`src/rtl/mod53_residue_accumulator_if.sv`:
```
`default_nettype none
// ============================================================================
// Module      : mod53_residue_accumulator_if
// Description : Residue beat input and frame result output handshakes for the
//               mod-53 residue accumulator.
// Revision    : 1.0
// ============================================================================
interface mod53_residue_accumulator_if #(
    parameter int CNT_W = 5
);
    logic             in_valid;
    logic             in_ready;
    logic [5:0]       in_data;
    logic             in_last;
    logic             out_valid;
    logic             out_ready;
    logic [5:0]       out_data;
    logic [CNT_W-1:0] out_count;
    logic             err;

    modport master (
        output in_valid, in_data, in_last, out_ready,
        input  in_ready, out_valid, out_data, out_count, err
    );

    modport slave (
        input  in_valid, in_data, in_last, out_ready,
        output in_ready, out_valid, out_data, out_count, err
    );
endinterface
`default_nettype wire

```
`src/rtl/mod53_residue_accumulator.sv`:
```
`default_nettype none
// ============================================================================
// Module      : mod53_residue_accumulator
// Description : Folds a frame of 6-bit chunk residues into one residue mod 53
//               and reports it with the frame's saturating beat count.
//               Optional input range check: MOD53_RANGE_CHECK_EN.
// Revision    : 1.0
// ============================================================================
module mod53_residue_accumulator #(
    parameter int MOD   = 53,
    parameter int CNT_W = 5
) (
    input  wire logic                   clk,
    input  wire logic                   rst_n,
    mod53_residue_accumulator_if.slave  s_bus
);
    typedef enum logic [0:0] {
        ST_ACC  = 1'b0,
        ST_HOLD = 1'b1
    } state_t;

    localparam logic [6:0]       c_MOD7    = 7'(MOD);
    localparam logic [5:0]       c_MOD6    = 6'(MOD);
    localparam logic [CNT_W-1:0] c_CNT_MAX = {CNT_W{1'b1}};

    state_t           r_state;
    state_t           w_state_next;
    logic [5:0]       r_acc;
    logic [5:0]       w_acc_next;
    logic [CNT_W-1:0] r_cnt;
    logic [CNT_W-1:0] w_cnt_next;
    logic [5:0]       r_out_data;
    logic [5:0]       w_out_data_next;
    logic [CNT_W-1:0] r_out_count;
    logic [CNT_W-1:0] w_out_count_next;

    logic             w_accept;
    logic [5:0]       w_beat;
    logic [6:0]       w_sum;
    logic [5:0]       w_sum_red;
    logic [CNT_W-1:0] w_cnt_inc;

    assign w_accept = s_bus.in_valid & (r_state == ST_ACC);

`ifdef MOD53_RANGE_CHECK_EN
    logic w_oor;
    logic r_err;

    assign w_oor  = (s_bus.in_data >= c_MOD6);
    assign w_beat = w_oor ? (s_bus.in_data - c_MOD6) : s_bus.in_data;

    always_ff @(posedge clk or negedge rst_n) begin
        if (!rst_n) begin
            r_err <= 1'b0;
        end else if (w_accept && w_oor) begin
            r_err <= 1'b1;
        end
    end

    assign s_bus.err = r_err;
`else
    assign w_beat    = s_bus.in_data;
    assign s_bus.err = 1'b0;
`endif

    // Sum never exceeds 104, so one conditional subtract is enough; the low six
    // bits of (sum - MOD) equal the full difference because it stays below 64.
    assign w_sum     = {1'b0, r_acc} + {1'b0, w_beat};
    assign w_sum_red = (w_sum >= c_MOD7) ? (w_sum[5:0] - c_MOD6) : w_sum[5:0];
    assign w_cnt_inc = (r_cnt == c_CNT_MAX) ? r_cnt : (r_cnt + CNT_W'(1));

    always_comb begin
        w_state_next     = r_state;
        w_acc_next       = r_acc;
        w_cnt_next       = r_cnt;
        w_out_data_next  = r_out_data;
        w_out_count_next = r_out_count;
        case (r_state)
            ST_ACC: begin
                if (w_accept) begin
                    if (s_bus.in_last) begin
                        w_out_data_next  = w_sum_red;
                        w_out_count_next = w_cnt_inc;
                        w_acc_next       = '0;
                        w_cnt_next       = '0;
                        w_state_next     = ST_HOLD;
                    end else begin
                        w_acc_next       = w_sum_red;
                        w_cnt_next       = w_cnt_inc;
                    end
                end
            end
            ST_HOLD: begin
                if (s_bus.out_ready) begin
                    w_state_next = ST_ACC;
                end
            end
            default: begin
                w_state_next = ST_ACC;
            end
        endcase
    end

    always_ff @(posedge clk or negedge rst_n) begin
        if (!rst_n) begin
            r_state     <= ST_ACC;
            r_acc       <= '0;
            r_cnt       <= '0;
            r_out_data  <= '0;
            r_out_count <= '0;
        end else begin
            r_state     <= w_state_next;
            r_acc       <= w_acc_next;
            r_cnt       <= w_cnt_next;
            r_out_data  <= w_out_data_next;
            r_out_count <= w_out_count_next;
        end
    end

    // Both handshake flags decode the state register only, so out_ready never
    // reaches in_ready combinationally.
    assign s_bus.in_ready  = (r_state == ST_ACC);
    assign s_bus.out_valid = (r_state == ST_HOLD);
    assign s_bus.out_data  = r_out_data;
    assign s_bus.out_count = r_out_count;
endmodule
`default_nettype wire

```
`src/flat_wrapper.sv`:
```
// flat-port wrapper written by rule: the top's interface ports become plain ports
module mod53_residue_accumulator_flat 
#(
    parameter int MOD   = 53,
    parameter int CNT_W = 5
)
  (clk, rst_n, s_bus_in_valid, s_bus_in_data, s_bus_in_last, s_bus_out_ready, s_bus_in_ready, s_bus_out_valid, s_bus_out_data, s_bus_out_count, s_bus_err);
  mod53_residue_accumulator_if #(.CNT_W(CNT_W)) s_bus_i ();
  input  wire logic clk;
  input  wire logic rst_n;
  input wire logic [$bits(s_bus_i.in_valid)-1:0] s_bus_in_valid;
  input wire logic [$bits(s_bus_i.in_data)-1:0] s_bus_in_data;
  input wire logic [$bits(s_bus_i.in_last)-1:0] s_bus_in_last;
  input wire logic [$bits(s_bus_i.out_ready)-1:0] s_bus_out_ready;
  output wire logic [$bits(s_bus_i.in_ready)-1:0] s_bus_in_ready;
  output wire logic [$bits(s_bus_i.out_valid)-1:0] s_bus_out_valid;
  output wire logic [$bits(s_bus_i.out_data)-1:0] s_bus_out_data;
  output wire logic [$bits(s_bus_i.out_count)-1:0] s_bus_out_count;
  output wire logic [$bits(s_bus_i.err)-1:0] s_bus_err;
  assign s_bus_i.in_valid = s_bus_in_valid;
  assign s_bus_i.in_data = s_bus_in_data;
  assign s_bus_i.in_last = s_bus_in_last;
  assign s_bus_i.out_ready = s_bus_out_ready;
  assign s_bus_in_ready = s_bus_i.in_ready;
  assign s_bus_out_valid = s_bus_i.out_valid;
  assign s_bus_out_data = s_bus_i.out_data;
  assign s_bus_out_count = s_bus_i.out_count;
  assign s_bus_err = s_bus_i.err;
  mod53_residue_accumulator #(.MOD(MOD), .CNT_W(CNT_W)) u_core (.clk(clk), .rst_n(rst_n), .s_bus(s_bus_i));
endmodule
```
`config.mk`:
```
export PLATFORM = asap7
export DESIGN_NAME = mod53_residue_accumulator_flat
export DESIGN_NICKNAME = d
export VERILOG_FILES = /design/src/rtl/mod53_residue_accumulator_if.sv /design/src/rtl/mod53_residue_accumulator.sv /design/src/flat_wrapper.sv
export SDC_FILE = /design/constraint.sdc
export NUM_CORES = 1
export LEC_CHECK = 0
export BUFFER_PORTS_ARGS = -buffer_cell BUFx2_ASAP7_75t_R
export CAP_MARGIN = 20
export CORE_ASPECT_RATIO = 0.75
export CORE_MARGIN = 1
export CORE_UTILIZATION = 52
export CORNER = TC
export CTS_CLUSTER_DIAMETER = 20
export DETAILED_ROUTE_END_ITERATION = 8
export PLACE_DENSITY = 0.77
export REMOVE_ABC_BUFFERS = 1
export SLEW_MARGIN = 20
export SYNTH_ARGS = -nofsm -noshare
export SYNTH_HDL_FRONTEND = slang
export SYNTH_SLANG_ARGS = --single-unit
```
`constraint.sdc`:
```
# times in ps, capacitances in fF
create_clock -name clk -period 425 [get_ports clk]
set_input_delay 127.5 -clock clk [delete_from_list [all_inputs] [get_ports clk]]
set_output_delay 127.5 -clock clk [all_outputs]
set_load 10 [all_outputs]
```
`asap7_excerpts/config.mk`:
```
# Excerpt of asap7/config.mk
# The design's config.mk overrides what is set with ?=.
export DONT_USE_CELLS          = *x1p*_ASAP7* *xp*_ASAP7*
export DONT_USE_CELLS          += SDF* ICG*
export PLACE_DENSITY ?= 0.60
export MIN_ROUTING_LAYER       ?= M2
export MIN_CLK_ROUTING_LAYER   ?= M4
export MAX_ROUTING_LAYER       ?= M7
```
`asap7_excerpts/tech.lef`:
```
# Excerpt of asap7/lef/asap7_tech_1x_201209.lef
LAYER M1
  TYPE ROUTING ;
  DIRECTION VERTICAL ;
  PITCH 0.036 ;
  WIDTH 0.018 ;
END M1
LAYER M2
  TYPE ROUTING ;
  DIRECTION HORIZONTAL ;
  WIDTH 0.018 ;
  PITCH 0.045 0.036 ;
END M2
LAYER M3
  TYPE ROUTING ;
  DIRECTION VERTICAL ;
  PITCH 0.036 ;
  WIDTH 0.018 ;
END M3
LAYER M4
  TYPE ROUTING ;
  DIRECTION HORIZONTAL ;
  PITCH 0.048 ;
  WIDTH 0.024 ;
END M4
LAYER M5
  TYPE ROUTING ;
  DIRECTION VERTICAL ;
  PITCH 0.048 ;
  WIDTH 0.024 ;
END M5
LAYER M6
  TYPE ROUTING ;
  DIRECTION HORIZONTAL ;
  PITCH 0.064 ;
  WIDTH 0.032 ;
END M6
LAYER M7
  TYPE ROUTING ;
  DIRECTION VERTICAL ;
  PITCH 0.064 ;
  WIDTH 0.032 ;
  TYPE ROUTING ;
  DIRECTION VERTICAL ;
END M7
# Excerpt of asap7/lef/asap7sc7p5t_28_R_1x_220121a.lef
SITE asap7sc7p5t
  CLASS CORE ;
  SIZE 0.054 BY 0.270 ;
END asap7sc7p5t
```
`asap7_excerpts/setRC.tcl`:
```
# Excerpt of asap7/setRC.tcl
# Resistance in kohm and capacitance in fF, per um of wire. Final timing uses extracted values instead.
set_layer_rc -layer M2 -resistance 4.62311E-02 -capacitance 1.84542E-01
set_layer_rc -layer M3 -resistance 3.63251E-02 -capacitance 1.53955E-01
set_layer_rc -layer M4 -resistance 2.03083E-02 -capacitance 1.89434E-01
set_layer_rc -layer M5 -resistance 1.93005E-02 -capacitance 1.71593E-01
set_layer_rc -layer M6 -resistance 1.18619E-02 -capacitance 1.76146E-01
set_layer_rc -layer M7 -resistance 1.25311E-02 -capacitance 1.47030E-01
set_wire_rc -signal -resistance 3.23151E-02 -capacitance 1.73323E-01
set_wire_rc -clock -resistance 5.13971E-02 -capacitance 1.44549E-01
```
`asap7_excerpts/cells.lib`:
```
/* An excerpt, not the whole library; the values are those that the flow read. Cells: for some kinds
   of gate, the type with the most total area after synthesis of the first run. It also covers part
   of the worst setup path after synthesis of the first run. Delay tables are given for some arcs of
   that path, cut to the rows and columns near its slews and loads. Where several tables fit an
   arc's edges, the slowest sets its delay; tables that set no delay on this path are left out. The
   other tables are samples, cut to their first index points. All files have the units and
   conditions of the first. Other cells, attributes and tables are omitted. */
/* asap7/lib/NLDM/asap7sc7p5t_AO_RVT_TT_nldm_211120.lib.gz */
library (asap7sc7p5t_AO_RVT_TT_nldm_211120) {
  delay_model : table_lookup;
  capacitive_load_unit (1,ff);
  leakage_power_unit : "1pW";
  time_unit : "1ps";
  voltage_unit : "1V";
  nom_temperature : 25;
  nom_voltage : 0.7;
  operating_conditions (PVT_0P7V_25C) {
    process : 1;
    temperature : 25;
    voltage : 0.7;
  }
  lu_table_template (delay_template_7x7_x1) {
    variable_1 : input_net_transition;
    variable_2 : total_output_net_capacitance;
  }
  cell (AOI21x1_ASAP7_75t_R) {
    area : 0.11664;
    leakage_power () {
      value : 126.959;
    }
    pin (Y) {
      direction : output;
      function : "(!A1 * !B) + (!A2 * !B)";
      max_capacitance : 23.04;
      timing () {
        related_pin : "A1";
        timing_sense : negative_unate;
        timing_type : combinational;
        cell_fall (delay_template_7x7_x1) {
          index_1 ("20, 40, 80");
          index_2 ("0.36, 0.72, 1.44, 2.88");
          values ( \
            "10.8871, 12.3065, 14.8763, 19.2206", \
            "13.9507, 15.9235, 19.3821, 25.0564", \
            "17.9599, 20.5863, 25.2465, 32.6864" \
          );
        }
      }
    }
    pin (A1) {
      direction : input;
      capacitance : 1.11252;
    }
    pin (A2) {
      direction : input;
      capacitance : 0.963289;
    }
    pin (B) {
      direction : input;
      capacitance : 1.13437;
    }
  }
}
/* asap7/lib/NLDM/asap7sc7p5t_INVBUF_RVT_TT_nldm_220122.lib.gz */
library (asap7sc7p5t_INVBUF_RVT_TT_nldm_211120) {
  lu_table_template (delay_template_7x7_x1) {
    variable_1 : input_net_transition;
    variable_2 : total_output_net_capacitance;
  }
  cell (INVx1_ASAP7_75t_R) {
    area : 0.04374;
    leakage_power () {
      value : 51.1588;
    }
    pin (Y) {
      direction : output;
      function : "!A";
      max_capacitance : 46.08;
      timing () {
        related_pin : "A";
        timing_sense : negative_unate;
        timing_type : combinational;
        cell_rise (delay_template_7x7_x1) {
          index_1 ("40, 80, 160");
          index_2 ("0.72, 1.44");
          values ( \
            "15.6899, 20.6986", \
            "21.0838, 28.1233", \
            "28.5652, 38.3047" \
          );
        }
      }
    }
    pin (A) {
      direction : input;
      capacitance : 0.619928;
    }
  }
}
/* asap7/lib/NLDM/asap7sc7p5t_OA_RVT_TT_nldm_211120.lib.gz */
library (asap7sc7p5t_OA_RVT_TT_nldm_211120) {
  lu_table_template (delay_template_7x7_x1) {
    variable_1 : input_net_transition;
    variable_2 : total_output_net_capacitance;
  }
  cell (OA21x2_ASAP7_75t_R) {
    area : 0.10206;
    leakage_power () {
      value : 177.822;
    }
    pin (Y) {
      direction : output;
      function : "(A1 * B) + (A2 * B)";
      max_capacitance : 92.16;
      timing () {
        related_pin : "A2";
        timing_sense : positive_unate;
        timing_type : combinational;
        cell_fall (delay_template_7x7_x1) {
          index_1 ("10, 20");
          index_2 ("1.44, 2.88, 5.76");
          values ( \
            "25.1128, 28.5773, 34.3032", \
            "28.2634, 31.7266, 37.4671" \
          );
        }
      }
    }
    pin (A1) {
      direction : input;
      capacitance : 0.554684;
    }
    pin (A2) {
      direction : input;
      capacitance : 0.584891;
    }
    pin (B) {
      direction : input;
      capacitance : 0.572654;
    }
  }
}
/* asap7/lib/NLDM/asap7sc7p5t_SEQ_RVT_TT_nldm_220123.lib */
library (asap7sc7p5t_SEQ_RVT_TT_nldm_220123) {
  power_lut_template (passive_power_template_7x1) {
    variable_1 : input_transition_time;
  }
  cell (DFFASRHQNx1_ASAP7_75t_R) {
    area : 0.37908;
    leakage_power () {
      value : 288.555;
    }
    pin (QN) {
      direction : output;
      function : "IQN";
      max_capacitance : 46.08;
    }
    pin (CLK) {
      direction : input;
      capacitance : 0.462899;
      internal_power () {
        when : "(!D * !RESETN * !SETN * !QN)";
        rise_power (passive_power_template_7x1) {
          index_1 ("5, 10, 20");
          values ( \
            "0.267014, 0.264108, 0.259228" \
          );
        }
      }
    }
    pin (D) {
      direction : input;
      capacitance : 0.561679;
    }
    pin (RESETN) {
      direction : input;
      capacitance : 0.73979;
    }
    pin (SETN) {
      direction : input;
      capacitance : 1.07945;
    }
    ff (IQN,IQNN) {
      clear : "!SETN";
      clocked_on : "CLK";
      next_state : "!D";
      preset : "!RESETN";
    }
  }
}
/* asap7/lib/NLDM/asap7sc7p5t_SIMPLE_RVT_TT_nldm_211120.lib.gz */
library (asap7sc7p5t_SIMPLE_RVT_TT_nldm_211120) {
  lu_table_template (delay_template_7x7_x1) {
    variable_1 : input_net_transition;
    variable_2 : total_output_net_capacitance;
  }
  cell (AND5x1_ASAP7_75t_R) {
    area : 0.11664;
    pin (Y) {
      direction : output;
      function : "(A * B * C * D * E)";
      max_capacitance : 368.64;
      timing () {
        related_pin : "D";
        timing_sense : positive_unate;
        timing_type : combinational;
        cell_fall (delay_template_7x7_x1) {
          index_1 ("10, 20, 40, 80");
          index_2 ("5.76, 11.52");
          values ( \
            "40.3891, 59.2371", \
            "44.0862, 62.9401", \
            "50.9371, 69.7946", \
            "61.7579, 80.5831" \
          );
        }
      }
    }
    pin (A) {
      direction : input;
      capacitance : 0.515454;
    }
    pin (B) {
      direction : input;
      capacitance : 0.467662;
    }
    pin (C) {
      direction : input;
      capacitance : 0.466734;
    }
    pin (D) {
      direction : input;
      capacitance : 0.468173;
    }
    pin (E) {
      direction : input;
      capacitance : 0.505024;
    }
  }
  cell (FAx1_ASAP7_75t_R) {
    area : 0.20412;
    pin (CON) {
      direction : output;
      function : "(!A * !B) + (!A * !CI) + (!B * !CI)";
      max_capacitance : 46.08;
    }
    pin (SN) {
      direction : output;
      function : "(A * B * !CI) + (A * !B * CI) + (!A * B * CI) + (!A * !B * !CI)";
      max_capacitance : 46.08;
      timing () {
        related_pin : "CI";
        timing_sense : non_unate;
        timing_type : combinational;
        cell_fall (delay_template_7x7_x1) {
          index_1 ("10, 20, 40");
          index_2 ("2.88, 5.76");
          values ( \
            "79.0035, 132.937", \
            "82.2491, 136.04", \
            "88.4718, 142.082" \
          );
        }
      }
    }
    pin (A) {
      direction : input;
      capacitance : 1.82696;
    }
    pin (B) {
      direction : input;
      capacitance : 1.99671;
    }
    pin (CI) {
      direction : input;
      capacitance : 1.49446;
    }
  }
  cell (OR3x2_ASAP7_75t_R) {
    area : 0.10206;
    pin (Y) {
      direction : output;
      function : "(A) + (B) + (C)";
      max_capacitance : 92.16;
      timing () {
        related_pin : "C";
        timing_sense : positive_unate;
        timing_type : combinational;
        cell_fall (delay_template_7x7_x1) {
          index_1 ("10, 20");
          index_2 ("1.44, 2.88, 5.76, 11.52");
          values ( \
            "36.1763, 40.3225, 46.9183, 57.9874", \
            "38.1917, 42.3487, 48.9779, 60.0371" \
          );
        }
      }
    }
    pin (A) {
      direction : input;
      capacitance : 0.59146;
    }
    pin (B) {
      direction : input;
      capacitance : 0.551112;
    }
    pin (C) {
      direction : input;
      capacitance : 0.58047;
    }
  }
  cell (XNOR2x1_ASAP7_75t_R) {
    area : 0.17496;
    leakage_power () {
      value : 232.348;
    }
    pin (Y) {
      direction : output;
      function : "(A * B) + (!A * !B)";
      max_capacitance : 46.08;
      timing () {
        related_pin : "B";
        timing_sense : positive_unate;
        timing_type : combinational;
        when : "A";
        cell_fall (delay_template_7x7_x1) {
          index_1 ("5, 10, 20");
          index_2 ("0.72, 1.44, 2.88");
          values ( \
            "17.3507, 19.8004, 24.2503", \
            "19.1761, 21.5968, 26.0556", \
            "22.696, 25.1206, 29.5674" \
          );
        }
      }
    }
    pin (A) {
      direction : input;
      capacitance : 1.51956;
    }
    pin (B) {
      direction : input;
      capacitance : 1.51635;
    }
  }
}
```
## The excerpt's cells in the synthesized netlist of the first run

Instances and area:

| cell | count | area (sq um) |
|---|---|---|
| DFFASRHQNx1 | 23 | 8.719 |
| INVx1 | 29 | 1.268 |
| OA21x2 | 11 | 1.123 |
| XNOR2x1 | 5 | 0.875 |
| AOI21x1 | 7 | 0.816 |
| FAx1 | 1 | 0.204 |
| AND5x1 | 1 | 0.117 |
| OR3x2 | 1 | 0.102 |
| types not in the excerpt (33) | 98 | 10.920 |
| all cells | 176 | 24.144 |

## Worst setup path after synthesis of the first run, arc by arc

OpenSTA, ideal clock, no wires.

- Path type: input port to flip-flop
- Input arrival: 127.5 ps

Arc by arc:

| cell | timing arc | edges | input slew (ps) | load (fF) | cell delay (ps) | output arrival (ps) |
|---|---|---|---|---|---|---|
| NAND2x1 | B->Y | fall->rise | 0.0 | 1.49 | 10.0 | 137.5 |
| FAx1 | CI->SN | rise->fall | 22.5 | 3.28 | 90.6 | 228.1 |
| INVx1 | A->Y | fall->rise | 72.8 | 1.10 | 23.6 | 251.7 |
| AOI21x1 | A1->Y | rise->fall | 27.4 | 1.20 | 15.6 | 267.3 |
| OR3x2 | C->Y | fall->fall | 19.5 | 3.26 | 43.1 | 310.4 |
| AND5x1 | D->Y | fall->fall | 20.8 | 2.18 | 32.7 | 343.1 |
| OA21x2 | A2->Y | fall->fall | 18.9 | 1.52 | 28.1 | 371.2 |
| XNOR2x1 | B->Y | fall->fall | 11.7 | 2.07 | 24.2 | 395.3 |
| OAI22x1 | B2->Y | fall->rise | 30.2 | 0.56 | 18.8 | 414.1 |

- Arrival time: 414.1 ps
- Data required time: 397.8 ps
- Path slack: -16.3 ps

==> results.py, run 1 <==
metrics = {
    "synth": {
        "synthCells": 176,
        "yosysWarnings": 1,
        "ys_seq_area_share_pct": 36.11,
        "synth-seq-cells": 23,
        "yosysUniqueCellTypes": 41,
        "syn_avg_cell_area_um2": 0.1372,
        "synthesis.area_um2": 24.14,
    },
    "power_and_ir_drop": {
        "p_seq_share_pct": 24.0,
        "ir_worst_vdd_v": 0.004741,
        "intPower_uw": 228.4,
        "p_comb_share_pct": 67.6,
        "leakage_uw": 0.01884,
        "switchingPower_uw": 205.5,
        "p_clk_share_pct": 8.4,
        "power.share.switching_pct": 47.36,
        "powerDensity_nw_per_um2": 15140,
    },
    "setup_path": {
        "path_cells": "INVx1 -> NAND2x1 -> FAx1 -> XNOR2x1 -> XNOR2x1 -> AOI21x1 -> OR3x2 -> AND5x1 -> OA21x2 -> XNOR2x1 -> OAI22x1",
        "startpoint_type": "flip-flop",
        "worstPathRequired_ps": 455,
        "slowest_delay_ps": 74,
        "crit_type": "reg2reg",
        "crit_path_start": "u_core.r_acc[0]",
        "crit_family": "XOR/XNOR gates",
        "path_buf_inv": 1,
        "crit_top_cell": "XNOR2x1",
        "worst-path-max-fanout": 4,
        "crit_path_end_kind": "flip-flop",
        "r2r_start": "u_core.r_acc[0]",
        "crit_slowest_cell": "DFFASRHQNx1",
        "crit_arrival_ps": 426,
    },
    "final_layout": {
        "fill_cells": 246,
        "post-route-cell-area_um2": 28.66,
        "layout_common_cells": "INVx1, BUFx2, DFFASRHQNx1, TIEHIx1, OA21x2",
        "drive_above_1_share_pct": 37.00,
        "final_common_cell": "INVx1",
        "insertedDiodeCount": 0,
        "area_growth_syn_to_layout_pct": 18.72,
        "utilization_pct": 64.56,
        "nNetsFinal": 240,
    },
    "routing": {
        "vias": 1685,
        "drt-pass1-iter-count": 2,
        "antenna_left": 0,
        "wl_per_cell_um": 1.532,
        "wl_um": 412,
        "drt_iter0_markers": 13,
        "route.detailed.drc": 0,
        "avgViaCountPerCell": 6.264,
    },
    "die": {
        "die-area_um2": 77.97,
        "core.rowCount": 21,
        "chipWidth_um": 9.868,
        "start_util_pct": 54.38,
        "core_um2": 44.40,
        "die_h_um": 7.901,
        "io_pins": 25,
    },
    "sta": {
        "period_share_pct": 92.97,
        "drv_slew": 0,
        "finalHoldViolations": 0,
        "setup_viol": 0,
        "fin_worst_skew_ps": 4.965,
        "period_minus_slack_ps": 395.1,
        "rsz0062_at_grt": "false",
        "worst_pin_slew_ps": 105.6,
        "fmax_mhz": 2531,
        "slew_headroom_pct": 67.01,
    },
    "global_routing": {
        "grt_first_pass_wirelength_um": 665,
        "grt_overflow": 0,
        "grt_pass1_vias": 1521,
        "grt_use_total_pct": 6.573,
        "grt_max_degree": 24,
    },
    "job": {
        "cap_violations": 0,
    },
    "cts": {
        "ctsHtreeMaxLevel": 1,
        "cts_buffers": 3,
        "postCtsResizedCells": 0,
        "cts_tree": "built",
        "clkTransAtPathRegs_ps": 38,
        "ctsHoldBuffers": 0,
        "root_buffer": "BUFx2",
        "clock_latency_ps": 49,
        "cts_buffer_depth": 2,
        "cts_num_sinks": 23,
        "post-cts-setup-buffers": 0,
    },
    "hold_path": {
        "hold_path.startpoint": "u_core.s_bus.out_count[4]",
        "hp-class": "reg2reg",
    },
    "placement": {
        "portBuffers": 23,
        "place_area_um2": 28.24,
        "gp_congestion": 0.5034,
        "dpl.hpwl_um": 335.8,
    },
    "status": {
        "status": "completed",
    },
}
power groups by stage:
stage	clock (µW)	combinational (µW)	sequential (µW)
after floorplan	0	243	105
after global placement	0	292	106
after detailed placement	0	293	106
after CTS	36.8	294	104
after global routing	38.4	304	106
final	36.6	293	104
synthesized netlist by cell type (all sizes together):
| cell | count | area, µm² |
|---|---|---|
| AOI211 | 1 | 0.1750 |
| AOI21 | 7 | 0.8165 |
| AND5 | 1 | 0.1166 |
| AO22 | 4 | 0.5395 |
| AO31 | 1 | 0.2333 |
| TIELO | 1 | 0.04374 |
| NAND2 | 9 | 0.7873 |
| AND2 | 7 | 0.6707 |
| NAND3 | 1 | 0.1604 |
| NOR2 | 8 | 0.6998 |
| XOR2 | 2 | 0.3208 |
| OA21 | 11 | 1.123 |
| OR3 | 4 | 0.3645 |
| OAI21 | 4 | 0.4666 |
| XNOR2 | 10 | 1.677 |
| OR2 | 6 | 0.5249 |
| AND4 | 4 | 0.4082 |
| AO21 | 6 | 0.5249 |
| INV | 32 | 1.473 |
| OAI22 | 6 | 0.8748 |
| BUF | 6 | 0.5249 |
| OR4 | 1 | 0.1021 |
| AND3 | 7 | 0.6124 |
| FA | 1 | 0.2041 |
| OA31 | 1 | 0.2187 |
| MAJ | 5 | 0.6707 |
| OA222 | 1 | 0.1750 |
| AO211 | 2 | 0.4666 |
| OA211 | 2 | 0.2333 |
| AO222 | 1 | 0.1750 |
| DFFASRHQN | 23 | 8.719 |
| TIEHI | 1 | 0.04374 |
cell type report:
type                    instances  area [µm²]  area share, %
repair buffers                 31       2.435          8.494
flip-flops and latches         23       8.719          30.42
well taps                      42       1.225          4.273
clock buffers                   4      0.4228          1.475
multi-input cells             113       13.34          46.54
inverters                      32       1.473          5.137
tie cells                      24       1.050          3.662
through the flow:
stage / TNS (ps) / instances / worst slack, ps / hold WS (ps) / total power [µW]
6_report: 0 / 269 / 29.87 / 56.60 / 433.9
5_1_grt: 0 / 269 / 15.65 / 59.56 / 448.4
4_1_cts: 0 / 269 / 29.18 / 56.71 / 435.2
3_5_place_dp: -99.19 / 265 / -15.99 / 58.94 / 399.6
3_3_place_gp: -62.98 / 265 / -12.66 / 58.85 / 397.4
2_1_floorplan: -53.69 / 192 / -16.11 / 56.11 / 347.8
sequential cells by signal, indices dropped and copies added, names as in the netlist:
| signal | count |
|---|---|
| u_core.r_cnt | 5 |
| u_core.r_acc | 6 |
| u_core.s_bus.out_valid | 1 |
| u_core.s_bus.out_count | 5 |
| u_core.s_bus.out_data | 6 |
layer usage:
layer | up-vias | global-route usage, % | wire, µm
M7 | - | 0 | 0
M6 | 0 | 0 | 0
M5 | 0 | 0.9759 | 9
M4 | 15 | 2.482 | 43
M3 | 77 | 12.96 | 194
M2 | 938 | 15.63 | 165
M1 | 655 | - | -
cells by family after synthesis:
| family | after synthesis | synth area share [%] |
|---|---|---|
| and+or+nand+nor | 48 | 18.42 |
| AOI/OAI and AO/OA | 47 | 24.94 |
| buffers and inverters | 38 | 8.273 |
| DFF | 23 | 36.11 |
| xor gates and xnor gates | 12 | 8.273 |
| adders and majority gates | 6 | 3.623 |
| other | 2 | 0.3623 |
worst paths after layout:
kind,end,slack (ps),cells after the start
worst max-delay path,u_core.r_acc[3],30,11
worst min-delay path,u_core.s_bus.out_count[4],57,1
worst max register to register,u_core.r_acc[3],30,11
worst min register to register,u_core.s_bus.out_count[4],57,1
max in group asynchronous,u_core.s_bus.out_data[5],311,1
min in group asynchronous,u_core.s_bus.out_valid,84,1
(Power assumes the default switching activity.)
==> run 2, diff against run 1 <==
CORE_UTILIZATION = 40   (was 52)
PLACE_DENSITY = unset   (was 0.77)
==> run 2 against run 1 <==
Net effect:
- highest routed layer unchanged
- combinational power grew 3%
- sequential share of layout area shrank 0.23 points
- critical path type unchanged
- via count grew 0.59%
- sequential power is essentially flat
- non-clock buffer count grew 2
- die area grew 23%
- largest power group unchanged
- worst setup slack gained 0.29 ps
==> results.py, run 2 (same netlist as run 1, synthesis figures left out) <==
metrics = {
    "status": {
        "status": "completed",
    },
    "routing": {
        "drt_iter0_markers": 31,
        "m2Wirelength_um": 200,
        "wl_um": 431,
        "drt-pass1-iter-count": 5,
        "wl_m3_um": 182,
        "vias": 1695,
        "route.detailed.drc": 0,
        "wl_m4_um": 38,
        "wl_per_cell_um": 1.556,
        "avgViaCountPerCell": 6.119,
        "antenna_left": 0,
    },
    "sta": {
        "period_share_pct": 92.90,
        "worst_pin_slew_ps": 168.2,
        "drv_slew": 0,
        "slew_headroom_pct": 47.44,
        "fmax_mhz": 2533,
        "rsz0062_at_grt": "false",
        "period_minus_slack_ps": 394.8,
        "setup_viol": 0,
        "fin_worst_skew_ps": 5.028,
        "finalHoldViolations": 0,
    },
    "power_and_ir_drop": {
        "leakage_uw": 0.01885,
        "ir_worst_vdd_v": 0.003580,
        "powerDensity_nw_per_um2": 14990,
        "total_power_uw": 432.9,
    },
    "cts": {
        "clkTransAtPathRegs_ps": 39,
        "cts_tree": "built",
        "ctsHoldBuffers": 0,
        "cts_num_sinks": 23,
        "cts_buffers": 3,
        "cts_buffer_depth": 2,
        "postCtsResizedCells": 0,
        "ctsHtreeMaxLevel": 1,
        "root_buffer": "BUFx2",
        "post-cts-setup-buffers": 0,
        "clock_latency_ps": 49,
    },
    "setup_path": {
        "r2r_cells": 11,
        "r2r_slack_ps": 30,
        "worstReg2RegEnd": "u_core.r_acc[3]",
        "worstPathRequired_ps": 453,
        "startpoint_type": "flip-flop",
        "crit_path_end_kind": "flip-flop",
        "crit_arrival_ps": 423,
        "r2r_start": "u_core.r_acc[0]",
        "crit_type": "reg2reg",
        "worst-path-max-fanout": 4,
    },
    "die": {
        "core.rowCount": 24,
        "chipWidth_um": 10.97,
        "die_h_um": 8.728,
        "core_um2": 57.74,
        "die-area_um2": 95.75,
        "start_util_pct": 41.82,
        "io_pins": 25,
    },
    "final_layout": {
        "fill_cells": 327,
        "area_growth_syn_to_layout_pct": 19.63,
        "utilization_pct": 50.03,
        "post-route-cell-area_um2": 28.88,
        "drive_above_1_share_pct": 37.55,
        "insertedDiodeCount": 0,
        "nNetsFinal": 242,
        "layout_common_cells": "INVx1, BUFx2, DFFASRHQNx1, TIEHIx1, OA21x2",
        "final_common_cell": "INVx1",
    },
    "global_routing": {
        "grt_overflow": 0,
        "grt_use_total_pct": 5.508,
        "grt_first_pass_wirelength_um": 686,
        "grt_pass1_vias": 1416,
        "grt_max_degree": 24,
    },
    "placement": {
        "portBuffers": 23,
        "dpl.hpwl_um": 347.4,
        "gp_congestion": 0.5538,
        "place_area_um2": 28.59,
    },
    "hold_path": {
        "hold_path.startpoint": "u_core.s_bus.out_count[4]",
        "hp-class": "reg2reg",
        "min_to": "u_core.s_bus.out_count[4]",
        "min_path_cells": 1,
    },
    "job": {
        "cap_violations": 0,
    },
}
==> run 2: cell count changes in the layout (fill, tap and decap cells not counted) <==
cell	previous run	this run
BUFx3	7	9
BUFx10	1	0
BUFx2	26	27
==> run 2: layer usage <==
layer	share of wire, %	global-route usage (%)
M2	46	14.88
M3	42	8.827
M4	8.8	2.366
M5	2.3	0.9683
M6	0	0
M7	0	0
==> run 2: how the worst max path moves through the flow <==
| stage | slack (ps) | cells past startpoint | from | endpoint |
|---|---|---|---|---|
| floorplan | -16 | 9 | s_bus_in_data[0] | u_core.r_acc[1] |
| global placement | -10 | 11 | s_bus_in_data[1] | u_core.r_acc[3] |
| detailed placement | -11 | 11 | s_bus_in_data[1] | u_core.r_acc[3] |
| CTS | 31 | 11 | u_core.r_acc[0] | u_core.r_acc[1] |
| global route | 19 | 11 | u_core.r_acc[0] | u_core.r_acc[1] |
| finish | 30 | 11 | u_core.r_acc[0] | u_core.r_acc[3] |
==> run 2: per-stage QoR <==
step,hold WS (ps),instances,setup slack [ps],TNS [ps]
after floorplan,56.11,192,-16.11,-53.69
after global placement,58.16,273,-10.47,-59.00
after detailed placement,58.41,273,-10.82,-58.03
after CTS,56.10,277,30.73,0
after global routing,58.86,277,18.67,0
final,55.58,277,30.17,0
==> run 2: layout make-up <==
cell class	count	area, µm²	area share, %
inverters	32	1.473	5.098
flip-flops and latches	23	8.719	30.19
tie cells	24	1.050	3.635
clock buffers	4	0.2916	1.010
multi-input cells	113	13.34	46.19
repair buffers	33	2.610	9.036
well taps	48	1.400	4.846
==> run 2: power breakdown <==
part	internal [µW]	total, µW	switching [µW]
Clock	9.64	28.2	18.6
Combinational	131	302	171
Sequential	85.0	102	17.3
==> run 2: critical path, stage by stage, from the launching register on <==
cell and delay, ps:
DFFASRHQNx1 75, INVx1 28, NAND2x1 16, FAx1 38
XNOR2x1 33, XNOR2x1 27, AOI21x1 17, OR3x2 38
AND5x1 31, OA21x2 29, XNOR2x1 25, OAI22x1 17
==> run 3, diff against run 2 <==
ABC_AREA = 1   (was unset)
==> run 3 against run 2 <==
Net effect:
- clock skew increased by 0.79 ps
- sequential cell count unchanged
- combinational power increased by 18%
- final cell count increased by 6.5%
- critical path type unchanged
- critical endpoint is now u_core.r_acc[2]
==> results.py, run 3 <==
metrics = {
    "final_layout": {
        "final_cells": 295,
        "nNetsFinal": 258,
        "final_common_cell": "INVx1",
        "insertedDiodeCount": 0,
        "layout_common_cells": "INVx1, NOR2x1, BUFx2",
        "fill_cells": 357,
        "regArea_um2": 8.719,
        "multiInputGateArea_um2": 13.78,
        "drive_above_1_share_pct": 26.53,
        "area_growth_syn_to_layout_pct": 18.20,
    },
    "die": {
        "die-area_um2": 98.41,
        "io_pins": 25,
        "chipWidth_um": 11.13,
        "start_util_pct": 40.81,
        "die_h_um": 8.845,
        "core_um2": 61.24,
        "core.rowCount": 25,
    },
    "cts": {
        "cts_tree": "built",
        "clkTransAtPathRegs_ps": 41,
        "clock_latency_ps": 50,
        "cts_buffers": 3,
        "cts_buffer_depth": 2,
        "cts_num_sinks": 23,
        "root_buffer": "BUFx2",
        "ctsHoldBuffers": 0,
        "ctsHtreeMaxLevel": 1,
        "post-cts-setup-buffers": 0,
        "postCtsResizedCells": 0,
    },
    "routing": {
        "wl_per_cell_um": 1.271,
        "route.detailed.drc": 0,
        "wl_um": 375,
        "vias": 1598,
        "avgViaCountPerCell": 5.417,
        "drt-pass1-iter-count": 3,
        "antenna_left": 0,
        "drt_iter0_markers": 32,
    },
    "placement": {
        "gp_congestion": 0.5074,
        "dpl.hpwl_um": 304.1,
        "dp.cells": 291,
        "portBuffers": 23,
    },
    "setup_path": {
        "crit_type": "reg2reg",
        "startpoint_type": "flip-flop",
        "crit_slowest_cell": "DFFASRHQNx1",
        "crit_path_end_kind": "flip-flop",
        "r2r_slack_ps": 48,
        "path_cells": "INVx3 -> NAND2x2 -> FAx1 -> INVx1 -> AND2x2 -> INVx1 -> NAND2x1 -> OAI21x1 -> NAND2x2 -> OAI21x1 -> NAND2x1 -> NAND2x1 -> OAI21x1",
        "path_buf_inv": 3,
        "worst-path-max-fanout": 4,
        "slowest_delay_ps": 85,
        "crit_family": "simple AND/OR/NAND/NOR gates",
        "worstPathRequired_ps": 455,
        "crit_arrival_ps": 407,
    },
    "status": {
        "status": "completed",
    },
    "power_and_ir_drop": {
        "ir_worst_vdd_v": 0.003823,
        "powerDensity_nw_per_um2": 16810,
        "leakage_uw": 0.01924,
    },
    "sta": {
        "fin_worst_skew_ps": 5.814,
        "hold-worst-slack_ps": 56.62,
        "period_minus_slack_ps": 377.2,
        "setup_viol": 0,
        "drv_slew": 0,
        "rsz0062_at_grt": "false",
        "period_share_pct": 88.75,
        "fin_setup_tns_ps": 0,
        "fmax_mhz": 2651,
        "finalHoldViolations": 0,
        "worst_pin_slew_ps": 134.1,
        "slew_headroom_pct": 58.09,
    },
    "synth": {
        "synth.most_common_cell": "INVx1",
        "syn_avg_cell_area_um2": 0.1282,
        "synthFlopType": "DFFASRHQNx1",
        "synth_top_cell_by_area": "DFFASRHQNx1",
        "yosysUniqueCellTypes": 28,
        "ys_top_cells_by_count": "INVx1, NOR2x1, DFFASRHQNx1",
        "synthArstFlopShare_pct": 100.0,
        "ys_seq_area_share_pct": 34.89,
        "synth_area_leaders": "DFFASRHQNx1, NOR2x1, NAND2x1",
        "yosysWarnings": 1,
        "synthesis.area_um2": 24.99,
        "synth-seq-cells": 23,
        "synth.top_cell.area_share_pct": 34.89,
        "synthCells": 195,
    },
    "global_routing": {
        "grt_pass1_vias": 1510,
        "grt_first_pass_wirelength_um": 667,
        "grt_overflow": 0,
        "grt_use_total_pct": 5.152,
        "grt_max_degree": 24,
    },
    "job": {
        "cap_violations": 0,
    },
    "hold_path": {
        "hp-class": "reg2reg",
    },
}
run 3: cell types whose count changed after synthesis, moves of 4 or more:
cell and change:
NOR2x1 +24, XNOR2x1 -5, AOI21x1 +6, XOR2x1 +4, OR2x2 -6, XOR2x2 +5, AND4x1 -4, INVx1 +6
OAI21x1 +7, OA21x2 -9, AND3x1 -4, NAND2x1 +12
run 3: report_power, final:
part	leakage, µW	internal, µW	switching [µW]	total (µW)
logic	0.0150	138	217	355
registers	0.00377	84.3	20.9	105
clock network	0.000512	17.2	19.5	36.7
total	0.0192	239	257	497
run 3: kinds of logic after synthesis:
family,Yosys count,synth area share (%)
simple gates,66,24.04
buf+inv,45,9.627
compound gates,41,19.25
flops,23,34.89
xor+xnor,16,10.50
fa+ha+maj,2,1.342
other cells,2,0.3501
run 3: per-layer routing:
layer  track usage [%]  vias up  routed length (µm)
M6                   0        0                   0
M5               1.089        0                  11
M7                   0        -                   0
M1                   -      658                   -
M2               12.76      875                 172
M3               9.299       54                 162
M4               1.979       11                  28
run 3: worst paths after layout:
check                                 from  depth (start not counted)                  endpoint
max                        u_core.r_acc[0]                         13           u_core.r_acc[2]
min                        u_core.r_cnt[2]                          1           u_core.r_cnt[2]
max reg2reg                u_core.r_acc[0]                         13           u_core.r_acc[2]
min reg2reg                u_core.r_cnt[2]                          1           u_core.r_cnt[2]
max in group asynchronous            rst_n                          1  u_core.s_bus.out_data[1]
min in group asynchronous            rst_n                          1           u_core.r_cnt[4]
run 3: metrics by stage:
stage          cell area (µm²)  setup WS, ps  power, µW  utilization [%]
2_1_floorplan            25.37         16.04      415.2                -
3_3_place_gp             29.12         1.928      465.0            47.55
3_5_place_dp             29.12        -4.324      464.9            47.55
4_1_cts                  29.54         44.00      501.8            48.24
5_1_grt                  29.54         20.09      520.4            48.24
6_report                 29.54         47.81      496.7            48.24
run 3: worst register-to-register path: cells and delay by family (launching register included):
kind | cells | stage delay, ps
flops | 1 | 85
compound gates | 3 | 56
simple gates | 6 | 103
buf+inv | 3 | 49
fa+ha+maj | 1 | 67
run 3: cell type report:
| class | instances | area share (%) |
|---|---|---|
| multi-input cells | 125 | 46.64 |
| flip-flops and latches | 23 | 29.52 |
| repair buffers | 30 | 7.749 |
| inverters | 39 | 6.170 |
| well taps | 50 | 4.936 |
| tie cells | 24 | 3.554 |
| clock buffers | 4 | 1.431 |
